==> src/rtl/snake_body_engine.sv <==
// Snake segment store and move FSM: each game_tik scans the body for a self-hit, then shifts in the new head.
// A move keeps busy high for length+1 cycles after the tik; the segment read port has 1-cycle latency.
module snake_body_engine #(
  parameter int COORD_BITS  = 7,
  parameter int MAX_LENGTH  = 16,
  parameter int INIT_LENGTH = 3,
  parameter int GRID_W      = 80,
  parameter int GRID_H      = 60,
  parameter int START_X     = 40,
  parameter int START_Y     = 30,
  parameter int WRAP_MODE   = 0,
  parameter int SCORE_BITS  = 7,
  localparam int LEN_BITS   = $clog2(MAX_LENGTH + 1)
) (
  input  logic                  clock_25,
  input  logic                  reset,
  input  logic                  game_tik,
  input  logic                  start,
  input  logic                  right,
  input  logic                  left,
  input  logic                  up,
  input  logic                  down,
  input  logic [COORD_BITS-1:0] fruit_x,
  input  logic [COORD_BITS-1:0] fruit_y,
  input  logic [LEN_BITS-1:0]   rd_index,
  output logic [COORD_BITS-1:0] snake_head_x,
  output logic [COORD_BITS-1:0] snake_head_y,
  output logic [COORD_BITS-1:0] snake_body_x,
  output logic [COORD_BITS-1:0] snake_body_y,
  output logic                  snake_body_valid,
  output logic [LEN_BITS-1:0]   snake_length,
  output logic [SCORE_BITS-1:0] score,
  output logic                  fruit_eaten,
  output logic                  collision_detected,
  output logic                  busy
);
  localparam int IDX_BITS = $clog2(MAX_LENGTH);
  localparam logic [COORD_BITS-1:0] X_LAST   = COORD_BITS'(GRID_W - 1);
  localparam logic [COORD_BITS-1:0] Y_LAST   = COORD_BITS'(GRID_H - 1);
  localparam logic [COORD_BITS-1:0] C_ONE    = COORD_BITS'(1);
  localparam logic [LEN_BITS-1:0]   LEN_INIT = LEN_BITS'(INIT_LENGTH);
  localparam logic [LEN_BITS-1:0]   LEN_MAX  = LEN_BITS'(MAX_LENGTH);
  localparam logic [LEN_BITS-1:0]   LEN_ONE  = LEN_BITS'(1);
  localparam logic [SCORE_BITS-1:0] SCORE_ONE = SCORE_BITS'(1);

  typedef enum logic [2:0] {IDLE, RUN, SCAN, COMMIT, DEAD} state_t;
  typedef enum logic [1:0] {DIR_RIGHT, DIR_LEFT, DIR_UP, DIR_DOWN} dir_t;

  state_t                state;
  dir_t                  dir;
  dir_t                  dir_nxt;
  logic [COORD_BITS-1:0] seg_x [MAX_LENGTH];
  logic [COORD_BITS-1:0] seg_y [MAX_LENGTH];
  logic [COORD_BITS-1:0] new_x, new_y;
  logic [COORD_BITS-1:0] cand_x, cand_y;
  logic [IDX_BITS-1:0]   idx;
  logic                  grow;
  logic                  off_grid;
  logic                  seg_hit;
  logic                  scan_last;

  assign snake_head_x = seg_x[0];
  assign snake_head_y = seg_y[0];
  assign seg_hit      = (seg_x[idx] == new_x) && (seg_y[idx] == new_y);
  assign scan_last    = (LEN_BITS'(idx) == snake_length - LEN_ONE);

  // Highest-priority request wins; if it is a reversal, keep going straight.
  always_comb begin
    dir_nxt = dir;
    if (right) begin
      if (dir != DIR_LEFT) dir_nxt = DIR_RIGHT;
    end else if (left) begin
      if (dir != DIR_RIGHT) dir_nxt = DIR_LEFT;
    end else if (up) begin
      if (dir != DIR_DOWN) dir_nxt = DIR_UP;
    end else if (down) begin
      if (dir != DIR_UP) dir_nxt = DIR_DOWN;
    end
  end

  always_comb begin
    cand_x   = seg_x[0];
    cand_y   = seg_y[0];
    off_grid = 1'b0;
    case (dir)
      DIR_RIGHT:
        if (seg_x[0] == X_LAST) begin
          if (WRAP_MODE != 0) cand_x = '0; else off_grid = 1'b1;
        end else cand_x = seg_x[0] + C_ONE;
      DIR_LEFT:
        if (seg_x[0] == '0) begin
          if (WRAP_MODE != 0) cand_x = X_LAST; else off_grid = 1'b1;
        end else cand_x = seg_x[0] - C_ONE;
      DIR_UP:
        if (seg_y[0] == '0) begin
          if (WRAP_MODE != 0) cand_y = Y_LAST; else off_grid = 1'b1;
        end else cand_y = seg_y[0] - C_ONE;
      DIR_DOWN:
        if (seg_y[0] == Y_LAST) begin
          if (WRAP_MODE != 0) cand_y = '0; else off_grid = 1'b1;
        end else cand_y = seg_y[0] + C_ONE;
    endcase
  end

  always_ff @(posedge clock_25 or posedge reset) begin
    if (reset) begin
      state              <= IDLE;
      dir                <= DIR_RIGHT;
      snake_length       <= LEN_INIT;
      score              <= '0;
      fruit_eaten        <= 1'b0;
      collision_detected <= 1'b0;
      busy               <= 1'b0;
      snake_body_x       <= '0;
      snake_body_y       <= '0;
      snake_body_valid   <= 1'b0;
      new_x              <= '0;
      new_y              <= '0;
      grow               <= 1'b0;
      idx                <= '0;
      for (int i = 0; i < MAX_LENGTH; i++) begin
        seg_x[i] <= (i < INIT_LENGTH) ? COORD_BITS'(START_X - i) : '0;
        seg_y[i] <= (i < INIT_LENGTH) ? COORD_BITS'(START_Y) : '0;
      end
    end else begin
      fruit_eaten <= 1'b0;

      if (rd_index < snake_length) begin
        snake_body_x     <= seg_x[rd_index[IDX_BITS-1:0]];
        snake_body_y     <= seg_y[rd_index[IDX_BITS-1:0]];
        snake_body_valid <= 1'b1;
      end else begin
        snake_body_x     <= '0;
        snake_body_y     <= '0;
        snake_body_valid <= 1'b0;
      end

      case (state)
        IDLE, DEAD: begin
          if (start) begin
            for (int i = 0; i < MAX_LENGTH; i++) begin
              seg_x[i] <= (i < INIT_LENGTH) ? COORD_BITS'(START_X - i) : '0;
              seg_y[i] <= (i < INIT_LENGTH) ? COORD_BITS'(START_Y) : '0;
            end
            snake_length       <= LEN_INIT;
            dir                <= DIR_RIGHT;
            score              <= '0;
            collision_detected <= 1'b0;
            state              <= RUN;
          end
        end
        RUN: begin
          dir <= dir_nxt;
          if (game_tik) begin
            if (off_grid) begin
              collision_detected <= 1'b1;
              state              <= DEAD;
            end else begin
              new_x <= cand_x;
              new_y <= cand_y;
              grow  <= (cand_x == fruit_x) && (cand_y == fruit_y);
              idx   <= '0;
              busy  <= 1'b1;
              state <= SCAN;
            end
          end
        end
        SCAN: begin
          // The tail vacates its cell this move, so it only blocks when the snake grows.
          if (seg_hit && (!scan_last || grow)) begin
            collision_detected <= 1'b1;
            busy               <= 1'b0;
            state              <= DEAD;
          end else if (scan_last) begin
            state <= COMMIT;
          end else begin
            idx <= idx + IDX_BITS'(1);
          end
        end
        COMMIT: begin
          for (int i = MAX_LENGTH - 1; i > 0; i--) begin
            seg_x[i] <= seg_x[i-1];
            seg_y[i] <= seg_y[i-1];
          end
          seg_x[0] <= new_x;
          seg_y[0] <= new_y;
          if (grow) begin
            if (snake_length < LEN_MAX) snake_length <= snake_length + LEN_ONE;
            if (score != '1) score <= score + SCORE_ONE;
            fruit_eaten <= 1'b1;
          end
          busy  <= 1'b0;
          state <= RUN;
        end
        default: state <= IDLE;
      endcase
    end
  end

endmodule

==> config.mk <==
export PLATFORM = ihp-sg13g2
export DESIGN_NAME = snake_body_engine
export DESIGN_NICKNAME = d
export VERILOG_FILES = /design/src/rtl/snake_body_engine.sv
export SDC_FILE = /design/constraint.sdc
export NUM_CORES = 1
export LEC_CHECK = 0
export BUFFER_PORTS_ARGS = -buffer_cell sg13g2_buf_1
export CAP_MARGIN = 20
export CORE_AREA = 24 24 243 333
export CTS_CLUSTER_SIZE = 5
export DETAILED_ROUTE_END_ITERATION = 7
export DIE_AREA = 0 0 267 357
export GPL_TIMING_DRIVEN = 0
export HOLD_SLACK_MARGIN = 0.02
export REMOVE_ABC_BUFFERS = 1
export SLEW_MARGIN = 20
export SYNTH_ARGS = -nofsm -noshare
export SYNTH_HDL_FRONTEND = slang
export SYNTH_SLANG_ARGS = --single-unit
export TNS_END_PERCENT = 1
==> constraint.sdc <==
create_clock -name clock_25 -period 14.2 [get_ports clock_25]
set_clock_uncertainty 0.2 [all_clocks]
set_input_delay 0 -clock clock_25 [delete_from_list [all_inputs] [get_ports clock_25]]
set_output_delay 0 -clock clock_25 [all_outputs]
set_load 0.005 [all_outputs]
==> ihp-sg13g2_excerpts/config.mk <==
# Some lines of ihp-sg13g2/config.mk
# A value set with ?= is a default, which the design's own settings replace.
export DONT_USE_CELLS += \
sg13g2_lgcp_1 \
sg13g2_sighold \
sg13g2_slgcp_1 \
sg13g2_dfrbp_2
export MIN_ROUTING_LAYER    ?= Metal2
export MAX_ROUTING_LAYER    ?= Metal5
==> ihp-sg13g2_excerpts/tech.lef <==
# Some lines of ihp-sg13g2/lef/sg13g2_tech.lef
LAYER Metal1
  TYPE ROUTING ;
  DIRECTION HORIZONTAL ;
  PITCH 0.42 ;
  WIDTH 0.16 ;
END Metal1
LAYER Metal2
  TYPE ROUTING ;
  DIRECTION VERTICAL ;
  PITCH 0.48 ;
  WIDTH 0.20 ;
END Metal2
LAYER Metal3
  TYPE ROUTING ;
  DIRECTION HORIZONTAL ;
  PITCH 0.42 ;
  WIDTH 0.20 ;
END Metal3
LAYER Metal4
  TYPE ROUTING ;
  DIRECTION VERTICAL ;
  PITCH 0.48 ;
  WIDTH 0.20 ;
END Metal4
LAYER Metal5
  TYPE ROUTING ;
  DIRECTION HORIZONTAL ;
  PITCH 0.42 ;
  WIDTH 0.20 ;
END Metal5
# Some lines of ihp-sg13g2/lef/sg13g2_stdcell.lef
SITE CoreSite
  CLASS CORE ;
  SIZE 0.48 BY 3.78 ;
END CoreSite
==> ihp-sg13g2_excerpts/setRC.tcl <==
# Some lines of ihp-sg13g2/setRC.tcl
# Resistance in kohm and capacitance in pF, per um of wire. Final timing uses extracted values instead.
set_layer_rc -layer Metal2 -resistance 2.53519E-03 -capacitance 1.69121E-04
set_layer_rc -layer Metal3 -resistance 1.54329E-03 -capacitance 1.82832E-04
set_layer_rc -layer Metal4 -resistance 6.31424E-04 -capacitance 1.66454E-04
set_layer_rc -layer Metal5 -resistance 6.84051E-04 -capacitance 8.57431E-05
set_wire_rc -signal -resistance 2.07259E-03 -capacitance 1.73072E-04
set_wire_rc -clock -resistance 2.48603E-03 -capacitance 1.44812E-04
==> ihp-sg13g2_excerpts/cells.lib <==
/* Excerpt of the cell library that the flow read, with its values unchanged. Cells: for some kinds
   of gate, the type with the most total area after synthesis of run 1. Some cells of the worst
   setup path after synthesis of run 1 are included. Delay tables are given for some arcs of that
   path, cut to the rows and columns near its slews and loads. Where several tables fit an arc's
   edges, the slowest sets its delay; tables that set no delay on this path are left out. The other
   tables are samples, cut to their first index points. Everything else is left out. */
/* ihp-sg13g2/lib/sg13g2_stdcell_typ_1p20V_25C.lib */
library (sg13g2_stdcell_typ_1p20V_25C) {
  delay_model : table_lookup;
  capacitive_load_unit (1,pf);
  leakage_power_unit : "1pW";
  time_unit : "1ns";
  voltage_unit : "1V";
  nom_temperature : 25;
  nom_voltage : 1.2;
  operating_conditions (sg13g2_stdcell_typ_1p20V_25C) {
    process : 1;
    temperature : 25;
    voltage : 1.2;
  }
  power_lut_template (POWER_7x7ds1) {
    variable_1 : input_transition_time;
    variable_2 : total_output_net_capacitance;
  }
  lu_table_template (TIMING_DELAY_7x7ds1) {
    variable_1 : input_net_transition;
    variable_2 : total_output_net_capacitance;
  }
  power_lut_template (passive_POWER_7x1ds1) {
    variable_1 : input_transition_time;
  }
  cell (sg13g2_a22oi_1) {
    area : 10.8486;
    cell_leakage_power : 138.865;
    pin (Y) {
      direction : "output";
      function : "!((A1*A2)+(B1*B2))";
      max_capacitance : 0.3;
      timing () {
        related_pin : "A1";
        timing_sense : negative_unate;
        timing_type : combinational;
        when : "(A2 * B1)";
        cell_rise (TIMING_DELAY_7x7ds1) {
          index_1 ("0.0186, 0.0966");
          index_2 ("0.001, 0.0234, 0.039");
          values ( \
            "0.0540753, 0.18555, 0.275741", \
            "0.082028, 0.218856, 0.30942" \
          );
        }
      }
    }
    pin (A1) {
      direction : "input";
      capacitance : 0.00310361;
      rise_capacitance : 0.00308057;
      fall_capacitance : 0.00312665;
    }
    pin (A2) {
      direction : "input";
      capacitance : 0.00309569;
      rise_capacitance : 0.00314706;
      fall_capacitance : 0.00304433;
    }
    pin (B1) {
      direction : "input";
      capacitance : 0.00303787;
      rise_capacitance : 0.00317505;
      fall_capacitance : 0.0029007;
    }
    pin (B2) {
      direction : "input";
      capacitance : 0.00301539;
      rise_capacitance : 0.00307879;
      fall_capacitance : 0.002952;
    }
  }
  cell (sg13g2_buf_8) {
    area : 23.5872;
    pin (X) {
      direction : "output";
      function : "A";
      max_capacitance : 2.4;
      timing () {
        related_pin : "A";
        timing_sense : positive_unate;
        timing_type : combinational;
        cell_rise (TIMING_DELAY_7x7ds1) {
          index_1 ("0.0186, 0.0966, 0.174");
          index_2 ("0.001, 0.1872, 0.312");
          values ( \
            "0.0558704, 0.128711, 0.172578", \
            "0.0936785, 0.167695, 0.211413", \
            "0.118276, 0.194256, 0.23788" \
          );
        }
      }
    }
    pin (A) {
      direction : "input";
      capacitance : 0.00856578;
      rise_capacitance : 0.00870885;
      fall_capacitance : 0.00842272;
    }
  }
  cell (sg13g2_dfrbpq_1) {
    area : 48.9888;
    cell_leakage_power : 510.516;
    pin (Q) {
      direction : "output";
      function : "IQ";
      max_capacitance : 0.3;
    }
    pin (CLK) {
      direction : "input";
      capacitance : 0.00276968;
      rise_capacitance : 0.00296935;
      fall_capacitance : 0.00253673;
      internal_power () {
        rise_power (passive_POWER_7x1ds1) {
          index_1 ("0.0186, 0.0966, 0.174");
          values ( \
            "0.0110468, 0.0106605, 0.0106869" \
          );
        }
      }
    }
    pin (D) {
      direction : "input";
      capacitance : 0.00141962;
      rise_capacitance : 0.00140953;
      fall_capacitance : 0.00142972;
    }
    pin (RESET_B) {
      direction : "input";
      capacitance : 0.00508666;
      rise_capacitance : 0.00509659;
      fall_capacitance : 0.00507838;
    }
    ff (IQ,IQN) {
      clear : "RESET_B'";
      clocked_on : "CLK";
      next_state : "D";
    }
  }
  cell (sg13g2_inv_1) {
    area : 5.4432;
    cell_leakage_power : 63.0032;
    pin (Y) {
      direction : "output";
      function : "!(A)";
      max_capacitance : 0.3;
    }
    pin (A) {
      direction : "input";
      capacitance : 0.00286745;
      rise_capacitance : 0.0029192;
      fall_capacitance : 0.00281571;
    }
  }
  cell (sg13g2_mux4_1) {
    area : 38.1024;
    cell_leakage_power : 464.975;
    pin (X) {
      direction : "output";
      function : "(A0*(!S0*!S1))+(A1*(S0*!S1))+(A2*(!S0*S1))+(A3*(S0*S1))";
      max_capacitance : 0.3;
      timing () {
        related_pin : "A1";
        timing_sense : positive_unate;
        timing_type : combinational;
        cell_fall (TIMING_DELAY_7x7ds1) {
          index_1 ("0.0186, 0.0966");
          index_2 ("0.001, 0.0234");
          values ( \
            "0.161784, 0.241322", \
            "0.192336, 0.271941" \
          );
        }
      }
      internal_power () {
        related_pin : "S1";
        rise_power (POWER_7x7ds1) {
          index_1 ("0.0186, 0.0966, 0.174");
          index_2 ("0.001, 0.0234, 0.039");
          values ( \
            "0.00743647, 0.00773567, 0.00778137", \
            "0.00772987, 0.00809227, 0.00811607", \
            "0.00800182, 0.00827592, 0.00834792" \
          );
        }
      }
    }
    pin (A0) {
      direction : "input";
      capacitance : 0.0027824;
      rise_capacitance : 0.00282588;
      fall_capacitance : 0.00273892;
    }
    pin (A1) {
      direction : "input";
      capacitance : 0.00275974;
      rise_capacitance : 0.00280055;
      fall_capacitance : 0.00271894;
    }
    pin (A2) {
      direction : "input";
      capacitance : 0.00278105;
      rise_capacitance : 0.0028228;
      fall_capacitance : 0.0027393;
    }
    pin (A3) {
      direction : "input";
      capacitance : 0.00284281;
      rise_capacitance : 0.00288339;
      fall_capacitance : 0.00280222;
    }
    pin (S0) {
      direction : "input";
      capacitance : 0.00824878;
      rise_capacitance : 0.00983066;
      fall_capacitance : 0.0066669;
    }
    pin (S1) {
      direction : "input";
      capacitance : 0.00501805;
      rise_capacitance : 0.0050733;
      fall_capacitance : 0.0049628;
    }
  }
  cell (sg13g2_o21ai_1) {
    area : 9.072;
    pin (Y) {
      direction : "output";
      function : "!((A1+A2)*B1)";
      max_capacitance : 0.3;
      timing () {
        related_pin : "A1";
        timing_sense : negative_unate;
        timing_type : combinational;
        cell_rise (TIMING_DELAY_7x7ds1) {
          index_1 ("0.0966, 0.174");
          index_2 ("0.001, 0.0234, 0.039");
          values ( \
            "0.0953483, 0.256032, 0.363672", \
            "0.113884, 0.283765, 0.391799" \
          );
        }
      }
    }
    pin (A1) {
      direction : "input";
      capacitance : 0.00337155;
      rise_capacitance : 0.00346418;
      fall_capacitance : 0.00327892;
    }
    pin (A2) {
      direction : "input";
      capacitance : 0.0033406;
      rise_capacitance : 0.00352754;
      fall_capacitance : 0.00315366;
    }
    pin (B1) {
      direction : "input";
      capacitance : 0.00320963;
      rise_capacitance : 0.00329962;
      fall_capacitance : 0.00311964;
    }
  }
  cell (sg13g2_xnor2_1) {
    area : 14.5152;
    pin (Y) {
      direction : "output";
      function : "!(A^B)";
      max_capacitance : 0.3;
      timing () {
        related_pin : "B";
        timing_sense : non_unate;
        timing_type : combinational;
        cell_fall (TIMING_DELAY_7x7ds1) {
          index_1 ("0.0186, 0.0966");
          index_2 ("0.001, 0.0234");
          values ( \
            "0.0417193, 0.137047", \
            "0.0675306, 0.173567" \
          );
        }
      }
    }
    pin (A) {
      direction : "input";
      capacitance : 0.00562179;
      rise_capacitance : 0.00565498;
      fall_capacitance : 0.0055886;
    }
    pin (B) {
      direction : "input";
      capacitance : 0.00508831;
      rise_capacitance : 0.00510961;
      fall_capacitance : 0.00506701;
    }
  }
}
Word level (Yosys, flattened, before mapping)

Index checks and enable logic that the tools add are counted.
W data, S select, Z words.

Bits of input ports: 27
Register bits after elaboration: 278
Output and inout bits: 44
Logic and storage cells: 190

Equality and inequality tests: 34
$add $sub $neg: 8
Bitwise operators: 3
Mux-type cells: 70
Order comparisons: 4
Reduce and logical (&&, ||, !) cells: 25

Operators with widths:

| cell                  | count |
|---|---|
| $pmux W112 S2         | 2 |
| $mux W112             | 2 |
| $mux W7               | 17 |
| $bmux W7 S4           | 4 |
| $pmux W7 S2           | 3 |
| $eq A7 B7 Y1          | 4 |
| $ne A2 B2 Y1 const B  | 12 |
| $add A7 B1 Y7 const B | 3 |
| $mux W2               | 9 |
| $mux W4               | 4 |
| $mux W3               | 5 |
| $mux W5               | 3 |
| $ne A5 B5 Y1 const B  | 3 |
| $logic_not A7 Y1      | 2 |
| $mux W1               | 14 |
| $sub A7 B1 Y7 const B | 2 |
| $pmux W3 S4           | 1 |
| $reduce_and A4 Y1     | 3 |
| $ge A5 B5 Y1 const B  | 2 |
| $not A4 Y5            | 2 |
| $pmux W5 S2           | 1 |
| $reduce_and A5 Y1     | 2 |
| $pmux W4 S2           | 1 |
| $reduce_bool A2 Y1    | 4 |
| 31 further kinds      | 39 |

Depth between registers and ports, before layout

Gate-level depths: netlist of run 1.

Word-level depth: 9
Mapped depth: 15
Gate-level depth less buffers: 10

Worst setup path after synthesis of run 1

No wires, ideal clock.

Kind: register to register
From: register idx[2]
To: register idx[1]
Data arrival time: 1.631 ns
Required time: 13.883 ns
Buffers on the path: 4
Stages on the path, launching flop included: 14
Clock period less this slack: 1.949 ns
Setup slack: 12.251 ns
Library setup time: 0.117 ns
Path through: dfrbpq_1 > buf_8 > buf_16 > buf_8 > mux2_1 > mux4_1 > a22oi_1 > xnor2_1 > nor4_1 > nand3_1 > o21ai_1 > buf_4 > and2_2 > a21o_1

Word-level cells in the longest chain between the ends: 9
Elaborated cells on any way between the ends: 17
Those cells by class: 5 x eq/ne; 6 x mux; 1 x bitwise; 5 x reduce/logical

RTL lines:

| what                                       | RTL line | text |
|---|---|---|
| start: declaration                         | 56       | `logic [IDX_BITS-1:0] idx;` |
| start signal: assignment                   | 177      | `idx <= idx + IDX_BITS'(1);` |
| $not A4 Y5 (implied by the code)           | 64       | `assign seg_hit = (seg_x[idx] == new_x) && (seg_y[idx] == new_y);` |
| $bmux W7 S4                                | 64       |  |
| $mux W7 (implied by the code) (2 in a row) | 64       |  |
| $eq A7 B7 Y1                               | 64       |  |
| $logic_and A1 B1 Y1                        | 64       |  |
| $logic_and A1 B1 Y1                        | 170      | `if (seg_hit && (!scan_last \|\| grow)) begin` |
| $ne A2 B2 Y1 (no line)                     | --       |  |
| $reduce_and A5 Y1 (no line) (*)            | --       |  |

Mark *: on every way between the ends. The rest lies on a longest branch, timed or not. The select of a mux whose other input is x is not followed.
A chain may end at the register's enable or synchronous reset.

Final worst setup path of run 1

From: register idx[2]
To: register idx[2]

Word-level cells in the longest chain between the ends: 9
Elaborated cells on any way between the ends: 21
Those cells by class: 1 x add/sub; 5 x eq/ne; 9 x mux; 1 x bitwise; 5 x reduce/logical

RTL lines:

| what                                       | RTL line |
|---|---|
| $not A4 Y5 (implied by the code)           | 64 |
| $bmux W7 S4                                | 64 |
| $mux W7 (implied by the code) (2 in a row) | 64 |
| $eq A7 B7 Y1                               | 64 |
| $logic_and A1 B1 Y1                        | 64 |
| $logic_and A1 B1 Y1                        | 170 |
| $ne A2 B2 Y1 (no line)                     | -- |
| $reduce_and A5 Y1 (no line)                | -- |

Parallel ways exist; a longest one is shown, timed or not. The select of a mux whose other input is x is not followed.

The excerpt's cells in the synthesized netlist of run 1

Instances and area:

| library cell     | count | area of all instances (µm²) |
|---|---|---|
| dfrbpq_1         | 278   | 13618.9 |
| mux4_1           | 83    | 3162.5 |
| a22oi_1          | 231   | 2506.0 |
| inv_1            | 257   | 1398.9 |
| o21ai_1          | 120   | 1088.6 |
| xnor2_1          | 24    | 348.4 |
| buf_8            | 14    | 330.2 |
| other types (32) | 593   | 6067.4 |
| total            | 1600  | 28520.9 |

Cell delays on the worst setup path before layout of run 1

No wires, ideal clock.

Kind: register to register
Launch clock arrival: 0.0000 ns

Arc by arc:

| library cell | pins     | edge in and out | slew at the input (ns) | output load (pF) | arc delay (ns) | arrival at the output (ns) |
|---|---|---|---|---|---|---|
| dfrbpq_1     | CLK -> Q | rise -> rise    | 0.0000                 | 0.0087           | 0.1698         | 0.1698 |
| buf_8        | A -> X   | rise -> rise    | 0.0467                 | 0.0347           | 0.0828         | 0.2525 |
| buf_16       | A -> X   | rise -> rise    | 0.0318                 | 0.0707           | 0.0762         | 0.3287 |
| buf_8        | A -> X   | rise -> rise    | 0.0319                 | 0.0546           | 0.0833         | 0.4120 |
| mux2_1       | S -> X   | rise -> fall    | 0.0408                 | 0.0027           | 0.1532         | 0.5652 |
| mux4_1       | A1 -> X  | fall -> fall    | 0.0350                 | 0.0031           | 0.1758         | 0.7410 |
| a22oi_1      | A1 -> Y  | fall -> rise    | 0.0389                 | 0.0051           | 0.0857         | 0.8267 |
| xnor2_1      | B -> Y   | rise -> fall    | 0.0854                 | 0.0030           | 0.0733         | 0.9000 |
| nor4_1       | A -> Y   | fall -> rise    | 0.0421                 | 0.0031           | 0.1485         | 1.0485 |
| nand3_1      | C -> Y   | rise -> fall    | 0.1176                 | 0.0090           | 0.1390         | 1.1875 |
| o21ai_1      | A1 -> Y  | fall -> rise    | 0.1036                 | 0.0039           | 0.1176         | 1.3051 |
| buf_4        | A -> X   | rise -> rise    | 0.0916                 | 0.0213           | 0.1267         | 1.4318 |
| and2_2       | A -> X   | rise -> rise    | 0.0411                 | 0.0086           | 0.1054         | 1.5372 |
| a21o_1       | A2 -> X  | rise -> rise    | 0.0372                 | 0.0014           | 0.0939         | 1.6311 |

Data arrival time: 1.6311 ns
Required time: 13.8826 ns
Setup slack: 12.2514 ns

==> out/metrics.json, run 1 <==
{
  "synthesis": {
    "synth.top_cell.area_share": 0.478,
    "postSynthRegisterBits": 278,
    "postSynth.topFlopCell": "dfrbpq_1",
    "ys_seq_area_frac": 0.478,
    "postSynthAreaPerCell_sq_um": 17.8,
    "yosysWarningCount": 1,
    "syn-cell-area_sq_um": 28500,
    "syn_inst": 1600,
    "synth.largest_area_cell": "dfrbpq_1",
    "synth_cell_type_count": 39,
    "synth.area.top_cells": "dfrbpq_1, mux4_1, a22oi_1"
  },
  "sta": {
    "totalNegativeSetupSlack_ns": 0,
    "max_slew_margin": 0.720,
    "pins_over_their_fanout_limit": 0,
    "report.final.setup_viol": 0,
    "hold_violations": 0,
    "fmax_mhz": 266,
    "final_max_slew_viol_count": 0,
    "fin_crit_sh": 0.265,
    "timing.final.crit_period_ns": 3.76,
    "finalHoldWorstSlack_ns": 0.0411,
    "setup_repair_after_global_routing_missed_its_margin": "false",
    "worst-slew-pin-transition_ns": 0.702
  },
  "drt": {
    "vias": 13500,
    "route.detailed.wl_per_inst_um": 37.2,
    "first_iter_violations": 1148,
    "drt_drc_violations_left": 0,
    "drtPass1Iterations": 5,
    "wl_mm": 67.5,
    "avgViaCountPerCell": 7.45,
    "postRouteAntennaNets": 0
  },
  "power_and_ir_drop": {
    "powerDensity_nw_per_um2": 88.7,
    "cellLeakagePower_uw": 2.38,
    "fin_total_pwr_uw": 2840,
    "irDropWorstVdd_v": 0.00222
  },
  "final_layout": {
    "post-route-util": 0.479,
    "finalNonFillerCells": 1813,
    "drive_gt1_frac": 0.0463,
    "nNetsFinal": 1841,
    "insertedDiodeCount": 0,
    "n_fill_cell": 3787,
    "area_delta_synth_final_pct": 12.5
  },
  "clock_tree": {
    "cts.clk_slew.worst_paths_ns": 0.02,
    "tritoncts": "built",
    "clock_latency_ns": 0.28,
    "number_of_buffers_on_the_longest_clock_path": 3,
    "tritoncts.num_buffers": 65,
    "ctsRootBufferMaster": "buf_16",
    "numClockSinks": 278,
    "htree_levels": 3,
    "postCtsSetupBuffers": 0
  },
  "setup_path": {
    "worst-path-buf-inv": 8,
    "critical-path-top-cell-by-count": "buf_1",
    "critical_path.startpoint_type": "register",
    "criticalPathCategory": "reg -> reg",
    "critical_path_peak_fanout": 8,
    "worst_path_largest_cell_delay_ns": 0.36,
    "crit_chain": "buf_1, buf_1, buf_1, buf_1, inv_4, buf_1, buf_1, buf_1, a21oi_1, a221oi_1, a22oi_1, a221oi_1, xnor2_1, nand4_1, o21ai_1, and2_2, a21o_1",
    "required_ns": 14.16,
    "timing.critical_path.to_type": "register",
    "critical_path.top_delay_family": "buffers and inverters",
    "timing.critical_path.slowest_stage_cell": "o21ai_1",
    "cp.arrival_ns": 3.72
  },
  "grt": {
    "grt_first_pass_wirelength_mm": 100,
    "globalRouteTotalUtil": 0.0916,
    "grt_pass1_vias": 13100,
    "antenna_found_initial": 0,
    "pin_count_of_the_biggest_net_entering_global_routing": 9,
    "grt_overflow": 0
  },
  "die": {
    "design.core.area_sq_um": 67000,
    "start_util": 0.426,
    "inserted_tap_cell_count": 0,
    "pin_count": 71,
    "std_cell_rows": 81,
    "height_of_the_die_um": 357,
    "die_width_um": 267,
    "die-area_sq_um": 95300
  },
  "place": {
    "place.port_buffers": 70,
    "place_inst": 1733,
    "hpwlAfterDp_mm": 50.4,
    "gp_weighted_congestion": 0.506
  },
  "job": {
    "cap_viol_max_count": 0
  },
  "outcome": {
    "status": "finished clean"
  },
  "worst_hold_path": {
    "hold_path.class": "in -> reg"
  }
}
[final cells by class]
class,instances,area [sq um],share of cell area
clock buffer,65,2950,0.0919
clock inverter,1,7.26,0.000226
timing repair buffer,316,2420,0.0754
multi-input combinational,890,11600,0.363
sequential,278,13600,0.424
inverter,263,1450,0.0453
[cell usage after synthesis, types with 24 or more instances]
library cell,instances
nand2_1,62
mux2_1,53
inv_1,257
nand3_1,26
buf_2,27
mux4_1,83
nand2b_1,31
xnor2_1,24
buf_1,106
a22oi_1,231
o21ai_1,120
a21oi_1,42
nor2_1,71
dfrbpq_1,278
[final timing paths]
path	end	slack [ns]	cells after the start	startpoint
max in group asynchronous	seg_y[32]	12.77	7	reset
hold reg to reg	seg_x[91]	0.09	1	seg_x[98]
min in group asynchronous	snake_body_y[6]	0.17	4	reset
setup / recovery	idx[2]	10.44	17	idx[2]
hold / removal	snake_body_x[4]	0.04	4	rd_index[3]
setup reg to reg	idx[2]	10.44	17	idx[2]
[metrics by stage]
step | worst slack [ns] | area, sq um
2_1_floorplan | 6.60 | 26700
3_3_place_gp | 2.37 | 27200
3_5_place_dp | 10.52 | 28900
4_1_cts | 10.52 | 32100
5_1_grt | 10.20 | 32100
6_report | 10.44 | 32100
[where the power goes]
group	switching (uW)	internal (uW)
clock network	280	663
logic	402	243
registers	58.6	1200
[kinds of logic (layout without fill, tap and decap cells)]
group | count (synthesis) | in the layout | share of synthesized area
buffers and inverters | 432 | 645 | 0.115
AOI/OAI and AO/OA | 419 | 419 | 0.152
and+or+nand+nor | 296 | 296 | 0.0912
DFF | 278 | 278 | 0.478
muxes | 136 | 136 | 0.145
xor gates and xnor gates | 39 | 39 | 0.0198
[tightest hold or removal path, cell delays in order]
cell and delay (ns):
buf_1 0.06, buf_1 0.21, mux4_1 0.15, nor2b_1 0.07
[per-layer routing]
layer	wire (um)	share of wire	GRT usage
Metal3	29100	0.43	0.136
Metal4	5050	0.075	0.00532
Metal2	33200	0.49	0.236
Metal5	127	0.0019	0.000394
[cell usage in the layout, fill, tap and decap left out]
master	n
buf_1	302
dfrbpq_1	278
inv_1	257
a22oi_1	231
o21ai_1	120
mux4_1	83
nor2_1	71
buf_16	65
nand2_1	62
mux2_1	53
a21oi_1	42
nand2b_1	31
nand3_1	26
xnor2_1	24
nor2b_1	23
nor3_1	23
a221oi_1	18
xor2_1	15
and2_1	14
dlygate4sd3_1	14
nor4_1	9
or2_1	7
nand4_1	7
a21o_1	7
nand2b_2	4
inv_2	4
or3_1	3
inv_4	3
nand3b_1	3
and3_1	3
nor4_2	3
nor3_2	2
and4_1	2
nand2_2	1
a21oi_2	1
and2_2	1
or4_1	1
[state kept, by name (all words and copies together), names as in the netlist]
signal and count:
snake_head_y 7, fruit_eaten 1, dir 2, collision_detected 1, grow 1, seg_y 105, new_y 7, snake_body_x 7
snake_head_x 7, idx 4, seg_x 105, snake_body_valid 1, state 3, busy 1, score 7, snake_length 5
snake_body_y 7, new_x 7
[what timing repair did]
item / 4_1_cts / 5_1_grt
hold endpoints to repair: 20 / 0
hold buffers: 14 / 0
resized for setup: 0 / 0
Note: power is estimated with default switching activity, not from simulation.
==> inputs of run 2 (changes only) <==
- clock period: 14.2 -> 3.4 ns (I/O delays scaled with it)
==> out/metrics.json, run 2 (synthesis gave the netlist of run 1 again) <==
{
  "outcome": {
    "status": "finished clean"
  },
  "clock_tree": {
    "clock_latency": {"value": 0.28, "unit": "ns", "change": "about the same"},
    "tritoncts": "built",
    "number_of_buffers_on_the_longest_clock_path": {"value": 3, "change": "unchanged"},
    "tritoncts.num_buffers": {"value": 65, "change": "unchanged"},
    "numClockSinks": {"value": 278, "change": "unchanged"},
    "cts.clk_slew.worst_paths": {"value": 0.02, "unit": "ns", "change": "about the same"},
    "htree_levels": {"value": 3, "change": "unchanged"},
    "ctsRootBufferMaster": "buf_16"
  },
  "die": {
    "pin_count": {"value": 71, "change": "unchanged"},
    "inserted_tap_cell_count": {"value": 0, "change": "unchanged"},
    "std_cell_rows": {"value": 81, "change": "unchanged"},
    "start_util": {"value": 0.426, "change": "unchanged"},
    "height_of_the_die": {"value": 357, "unit": "um", "change": "unchanged"},
    "die-area": {"value": 95300, "unit": "sq um", "change": "unchanged"},
    "die_width": {"value": 267, "unit": "um", "change": "unchanged"},
    "design.core.area": {"value": 67000, "unit": "sq um", "change": "unchanged"}
  },
  "job": {
    "cap_viol_max_count": {"value": 0, "change": "unchanged"}
  },
  "sta": {
    "report.final.setup_viol": {"value": 0, "change": "unchanged"},
    "final.setup.worst_slack": {"value": 0.198, "unit": "ns", "change": "-10.24 ns"},
    "max_slew_margin": {"value": 0.767, "change": "+0.0475"},
    "timing.final.crit_period": {"value": 3.20, "unit": "ns", "change": "-0.558 ns"},
    "pins_over_their_fanout_limit": {"value": 0, "change": "unchanged"},
    "hold_violations": {"value": 0, "change": "unchanged"},
    "setup_repair_after_global_routing_missed_its_margin": "false",
    "final_max_slew_viol_count": {"value": 0, "change": "unchanged"},
    "fmax": {"value": 312, "unit": "MHz", "change": "+17%"},
    "worst-slew-pin-transition": {"value": 0.583, "unit": "ns", "change": "-0.119 ns"},
    "fin_crit_sh": {"value": 0.942, "change": "+0.677"},
    "totalNegativeSetupSlack": {"value": 0, "unit": "ns", "change": "unchanged"}
  },
  "place": {
    "place.port_buffers": {"value": 70, "change": "unchanged"},
    "hpwlAfterDp": {"value": 50.4, "unit": "mm", "change": "unchanged"},
    "place_inst": {"value": 1733, "change": "unchanged"},
    "gp_weighted_congestion": {"value": 0.506, "change": "unchanged"},
    "placed_cell_area": {"value": 28900, "unit": "sq um", "change": "unchanged"},
    "pre_cts_slack": {"value": -0.276, "unit": "ns", "change": "-10.80 ns"}
  },
  "setup_path": {
    "criticalPathCategory": "reg -> reg",
    "rr_endpoint": "idx[2]",
    "critical_path.startpoint_type": "register",
    "cp.arrival": {"value": 3.17, "unit": "ns", "change": "-0.55 ns"},
    "required": {"value": 3.37, "unit": "ns", "change": "-10.79 ns"},
    "ff2ff_setup_slack": {"value": 0.20, "unit": "ns", "change": "-10.24 ns"},
    "rr_worst_depth": {"value": 17, "change": "unchanged"},
    "critical_path.startpoint": "idx[2]",
    "timing.critical_path.to_type": "register",
    "reg2reg_from": "idx[2]",
    "critical_path_peak_fanout": {"value": 8, "change": "unchanged"}
  },
  "grt": {
    "grt_first_pass_wirelength": {"value": 100, "unit": "mm", "change": "about the same"},
    "antenna_found_initial": {"value": 0, "change": "unchanged"},
    "grt_overflow": {"value": 0, "change": "unchanged"},
    "grt_pass1_vias": {"value": 13100, "change": "+0.038%"},
    "pin_count_of_the_biggest_net_entering_global_routing": {"value": 9, "change": "unchanged"},
    "globalRouteTotalUtil": {"value": 0.0917, "change": "about the same"}
  },
  "worst_hold_path": {
    "whs_endpoint": "snake_body_x[4]",
    "min-delay-start": "rd_index[3]",
    "hold_path.class": "in -> reg",
    "hold_path_depth": {"value": 4, "change": "unchanged"}
  },
  "drt": {
    "first_iter_violations": {"value": 1061, "change": "-7.6%"},
    "route.detailed.wl_per_inst": {"value": 37.1, "unit": "um", "change": "-0.22%"},
    "wl": {"value": 67.6, "unit": "mm", "change": "+0.16%"},
    "postRouteAntennaNets": {"value": 0, "change": "unchanged"},
    "vias": {"value": 13500, "change": "+0.15%"},
    "avgViaCountPerCell": {"value": 7.43, "change": "-0.24%"},
    "drt_drc_violations_left": {"value": 0, "change": "unchanged"},
    "drtPass1Iterations": {"value": 5, "change": "unchanged"}
  },
  "final_layout": {
    "nNetsFinal": {"value": 1848, "change": "+0.38%"},
    "drive_gt1_frac": {"value": 0.0560, "change": "+0.00971"},
    "registers_with_the_highest_flip_flop_counts": "seg_x (105), seg_y (105)",
    "layout.cells.most_common": "buf_1",
    "insertedDiodeCount": {"value": 0, "change": "unchanged"},
    "layout.cells.most_common_list": "buf_1, dfrbpq_1, inv_1",
    "layout.cell_area.non_filler": {"value": 32200, "unit": "sq um", "change": "+0.31%"},
    "area_delta_synth_final_pct": 12.8,
    "finalNonFillerCells": {"value": 1820, "change": "+0.39%"}
  },
  "power_and_ir_drop": {
    "irDropWorstVdd": {"value": 0.00929, "unit": "V", "change": "+320%"},
    "internal-power": {"value": 8790, "unit": "uW", "change": "+320%"},
    "powerDensity": {"value": 370, "unit": "nW/um^2", "change": "+320%"},
    "power.clock.fraction": {"value": 0.331, "change": "about the same"},
    "fraction_of_power_spent_switching_nets": {"value": 0.261, "change": "+0.000649"},
    "sequentialPowerShare": {"value": 0.440, "change": "about the same"},
    "combinational_share_of_power": {"value": 0.228, "change": "about the same"},
    "power_switching": {"value": 3110, "unit": "uW", "change": "+320%"},
    "cellLeakagePower": {"value": 2.38, "unit": "uW", "change": "-0.15%"}
  }
}
[run 2: critical path, cell delays in order (launching register included)]
cell	delay, ns
dfrbpq_1	0.16
buf_1	0.19
buf_2	0.20
buf_2	0.18
buf_1	0.22
buf_2	0.19
nand3b_1	0.11
buf_1	0.20
or2_1	0.12
nand4_1	0.22
and3_1	0.17
nor4_2	0.20
nand4_1	0.13
buf_2	0.12
o21ai_1	0.09
buf_2	0.14
and2_2	0.13
a21o_1	0.11
[run 2: stage by stage]
| stage | hold WS [ns] | utilization | total power, uW |
|---|---|---|---|
| 4_1_cts | 0.0703 | 0.479 | 11800 |
| 2_1_floorplan | -0.0677 | - | 6930 |
| 3_5_place_dp | 0.0251 | 0.431 | 7870 |
| 5_1_grt | 0.0444 | 0.480 | 12300 |
| 6_report | 0.0498 | 0.480 | 11900 |
| 3_3_place_gp | 0.0235 | 0.406 | 7700 |
[run 2: timing repair]
| item | in CTS | in global routing |
|---|---|---|
| hold buffers | 14 | 0 |
| endpoints found under the hold margin | 20 | 0 |
| pin swaps | 1 | 2 |
| setup buffers | 3 | 5 |
| gates resized for setup | 3 | 11 |
| endpoints found under the setup margin | 9 | 9 |
[run 2: final cells by class]
class	instances	area, sq um
repair buffers	323	2510
clock buffers	65	2950
clock inverters	1	7.26
multi-input cells	890	11700
flip-flops and latches	278	13600
inverters	263	1450
fillers	3781	34800
[run 2: worst max-delay path by stage]
stage | end | slack (ns) | depth (start not counted)
after floorplan | seg_x[100] | -4.20 | 5
after global placement | seg_x[85] | -8.43 | 5
after detailed placement | idx[2] | -0.28 | 17
after CTS | idx[2] | 0.01 | 16
after global routing | state[2] | 0.02 | 18
final | idx[2] | 0.20 | 17
[run 2: power by group through the flow]
| stage | sequential [uW] | combinational [uW] | clock, uW |
|---|---|---|---|
| floorplan | 5380 | 1550 | 0 |
| global placement | 5560 | 2140 | 0 |
| detailed placement | 5260 | 2610 | 0 |
| CTS | 5230 | 2670 | 3940 |
| global route | 5270 | 2950 | 4070 |
| finish | 5240 | 2720 | 3940 |
[run 2: routing by layer]
metal   global-route usage  routed length (um)  vias up
Metal1                   -                   -     6359
Metal2               0.235               33200     6495
Metal5            0.000394                 136        -
Metal4             0.00532                5120       16
Metal3               0.137               29100      649
==> inputs of run 3 (changes only) <==
- clock period: 3.4 -> 3.66 ns (I/O delays scaled with it)
==> out/metrics.json, run 3 (synthesis gave the netlist of run 1 again) <==
{
  "outcome": {
    "status": "finished clean"
  },
  "clock_tree": {
    "tritoncts.num_buffers": {"value": 65, "change": "unchanged"},
    "number_of_buffers_on_the_longest_clock_path": {"value": 3, "change": "unchanged"},
    "clock_latency": {"value": 0.28, "unit": "ns", "change": "about the same"},
    "tritoncts": "built",
    "cts.clk_slew.worst_paths": {"value": 0.02, "unit": "ns", "change": "about the same"},
    "htree_levels": {"value": 3, "change": "unchanged"},
    "numClockSinks": {"value": 278, "change": "unchanged"},
    "ctsRootBufferMaster": "buf_16"
  },
  "setup_path": {
    "rr_worst_depth": {"value": 15, "change": "-2"},
    "cp.arrival": {"value": 3.35, "unit": "ns", "change": "+0.18 ns"},
    "reg2reg_from": "idx[1]",
    "rr_endpoint": "idx[2]",
    "worst-path-buf-inv": {"value": 6, "change": "-2"},
    "critical_path.startpoint": "idx[1]",
    "worst_path_largest_cell_delay": {"value": 0.31, "unit": "ns", "change": "+0.09 ns"},
    "criticalPathCategory": "reg -> reg",
    "crit_chain": "buf_1, buf_1, buf_1, buf_1, nor2_1, buf_1, a221oi_1, a22oi_1, a221oi_1, xnor2_1, nand4_1, o21ai_1, buf_2, and2_2, a21o_1",
    "timing.critical_path.to_type": "register",
    "ff2ff_setup_slack": {"value": 0.27, "unit": "ns", "change": "+0.07 ns"},
    "required": {"value": 3.62, "unit": "ns", "change": "+0.25 ns"},
    "critical_path.startpoint_type": "register",
    "critical_path.top_delay_family": "buffers and inverters",
    "critical_path_peak_fanout": {"value": 8, "change": "unchanged"},
    "critical-path-top-cell-by-count": "buf_1",
    "timing.critical_path.slowest_stage_cell": "buf_1"
  },
  "grt": {
    "pin_count_of_the_biggest_net_entering_global_routing": {"value": 9, "change": "unchanged"},
    "grt_pass1_vias": {"value": 13100, "change": "-0.046%"},
    "global_route.peak_usage_layer": "Metal2",
    "globalRoutemetal4Util": {"value": 0.00532, "change": "unchanged"},
    "antenna_found_initial": {"value": 0, "change": "unchanged"},
    "groute.layer.metal2.usage": {"value": 0.236, "change": "+0.000316"},
    "grt_overflow": {"value": 0, "change": "unchanged"},
    "globalRouteTotalUtil": {"value": 0.0916, "change": "about the same"},
    "grt_first_pass_wirelength": {"value": 100, "unit": "mm", "change": "about the same"},
    "grt_use_metal3": {"value": 0.136, "change": "-0.000459"}
  },
  "worst_hold_path": {
    "min-delay-start": "rd_index[3]",
    "hold_path.class": "in -> reg",
    "hold_path_depth": {"value": 4, "change": "unchanged"},
    "whs_endpoint": "snake_body_x[4]"
  },
  "power_and_ir_drop": {
    "fin_total_pwr": {"value": 11000, "unit": "uW", "change": "-7.3%"},
    "combinational_share_of_power": {"value": 0.227, "change": "about the same"},
    "fraction_of_power_spent_switching_nets": {"value": 0.261, "change": "-0.000423"},
    "powerDensity": {"value": 344, "unit": "nW/um^2", "change": "-7.1%"},
    "power.clock.fraction": {"value": 0.332, "change": "about the same"},
    "power_switching": {"value": 2880, "unit": "uW", "change": "-7.4%"},
    "sequentialPowerShare": {"value": 0.441, "change": "about the same"},
    "irDropWorstVdd": {"value": 0.00863, "unit": "V", "change": "-7.1%"},
    "cellLeakagePower": {"value": 2.38, "unit": "uW", "change": "about the same"},
    "internal-power": {"value": 8160, "unit": "uW", "change": "-7.2%"}
  },
  "final_layout": {
    "layout.cells.most_common": "buf_1",
    "insertedDiodeCount": {"value": 0, "change": "unchanged"},
    "nNetsFinal": {"value": 1843, "change": "-0.27%"},
    "layout.cells.most_common_list": "buf_1, dfrbpq_1, inv_1",
    "ff_latch_area": {"value": 13600, "unit": "sq um", "change": "unchanged"},
    "post-route-util": {"value": 0.479, "change": "-0.000974"},
    "drive_gt1_frac": {"value": 0.0501, "change": "-0.00591"},
    "n_fill_cell": {"value": 3790, "change": "+0.24%"},
    "layout.cell_area.non_filler": {"value": 32100, "unit": "sq um", "change": "-0.20%"},
    "registers_with_the_highest_flip_flop_counts": "seg_x (105), seg_y (105)",
    "area_delta_synth_final_pct": 12.6,
    "multiInputGateArea": {"value": 11600, "unit": "sq um", "change": "about the same"}
  },
  "sta": {
    "hold_violations": {"value": 0, "change": "unchanged"},
    "max_slew_margin": {"value": 0.716, "change": "-0.0510"},
    "setup_repair_after_global_routing_missed_its_margin": "false",
    "worst-slew-pin-transition": {"value": 0.711, "unit": "ns", "change": "+0.128 ns"},
    "fin_crit_sh": {"value": 0.926, "change": "-0.0159"},
    "fmax": {"value": 295, "unit": "MHz", "change": "-5.5%"},
    "pins_over_their_fanout_limit": {"value": 0, "change": "unchanged"},
    "final_max_slew_viol_count": {"value": 0, "change": "unchanged"},
    "timing.final.crit_period": {"value": 3.39, "unit": "ns", "change": "+0.187 ns"},
    "finalHoldWorstSlack": {"value": 0.0303, "unit": "ns", "change": "-0.0194 ns"},
    "final.setup.worst_slack": {"value": 0.272, "unit": "ns", "change": "+0.0735 ns"},
    "report.final.setup_viol": {"value": 0, "change": "unchanged"}
  },
  "place": {
    "hpwlAfterDp": {"value": 50.4, "unit": "mm", "change": "unchanged"},
    "pre_cts_slack": {"value": -0.0155, "unit": "ns", "change": "+0.260 ns"},
    "place.port_buffers": {"value": 70, "change": "unchanged"},
    "gp_weighted_congestion": {"value": 0.506, "change": "unchanged"},
    "placed_cell_area": {"value": 28900, "unit": "sq um", "change": "unchanged"}
  },
  "drt": {
    "drtPass1Iterations": {"value": 5, "change": "unchanged"},
    "avgViaCountPerCell": {"value": 7.41, "change": "-0.21%"},
    "first_iter_violations": {"value": 1139, "change": "+7.4%"},
    "postRouteAntennaNets": {"value": 0, "change": "unchanged"},
    "vias": {"value": 13500, "change": "-0.49%"},
    "drt_drc_violations_left": {"value": 0, "change": "unchanged"},
    "wl": {"value": 67.4, "unit": "mm", "change": "-0.22%"},
    "route.detailed.wl_per_inst": {"value": 37.1, "unit": "um", "change": "about the same"}
  },
  "die": {
    "pin_count": {"value": 71, "change": "unchanged"},
    "std_cell_rows": {"value": 81, "change": "unchanged"},
    "height_of_the_die": {"value": 357, "unit": "um", "change": "unchanged"},
    "die-area": {"value": 95300, "unit": "sq um", "change": "unchanged"},
    "start_util": {"value": 0.426, "change": "unchanged"},
    "design.core.area": {"value": 67000, "unit": "sq um", "change": "unchanged"},
    "inserted_tap_cell_count": {"value": 0, "change": "unchanged"},
    "die_width": {"value": 267, "unit": "um", "change": "unchanged"}
  },
  "job": {
    "cap_viol_max_count": {"value": 0, "change": "unchanged"}
  }
}
[run 3: worst max-delay path by stage]
| stage | end | slack, ns | depth (start not counted) |
|---|---|---|---|
| floorplan | seg_x[100] | -3.94 | 5 |
| global placement | seg_x[85] | -8.17 | 5 |
| detailed placement | idx[2] | -0.02 | 17 |
| CTS | idx[2] | 0.14 | 18 |
| global route | state[2] | 0.01 | 14 |
| finish | idx[2] | 0.27 | 15 |
[run 3: worst reg2reg max path: cells and delay by family (launching register included)]
| kind | cells | stage delay, ns |
|---|---|---|
| AND/OR/NAND/NOR | 3 | 0.54 |
| XOR/XNOR | 1 | 0.21 |
| flip-flops | 1 | 0.17 |
| AO/OA/AOI/OAI | 5 | 0.77 |
| buffers and inverters | 6 | 1.40 |
[run 3: power by group through the flow]
stage | clock network (uW) | logic, uW | registers [uW]
global placement | 0 | 2000 | 5160
CTS | 3660 | 2470 | 4860
detailed placement | 0 | 2420 | 4890
floorplan | 0 | 1440 | 5010
finish | 3660 | 2510 | 4870
global route | 3780 | 2730 | 4900
[run 3: routing by layer]
layer | vias up | routed length (um) | share of wire
Metal1 | 6349 | - | -
Metal2 | 6468 | 33000 | 0.49
Metal5 | - | 100 | 0.0015
Metal3 | 625 | 29300 | 0.43
Metal4 | 11 | 5110 | 0.076
[run 3: area by class of cell]
cell class,count,share of cell area
clock buffers,65,0.0918
clock inverters,1,0.000226
repair buffers,318,0.0763
flip-flops and latches,278,0.424
multi-input cells,890,0.362
inverters,263,0.0452
[run 3: metrics by stage]
stage                     std cells  TNS (ns)
after floorplan                1431  -1277.78
after global placement         1501  -2721.82
after detailed placement       1733   -0.0345
after CTS                      1814         0
after global routing           1815         0
final                          1815         0
[run 3: timing repair]
item | in CTS | in global routing
pin swaps | 1 | 0
setup buffers | 1 | 2
resized for setup | 0 | 4
hold buffers | 14 | 0
endpoints found under the setup margin | 3 | 9
endpoints found under the hold margin | 20 | 0
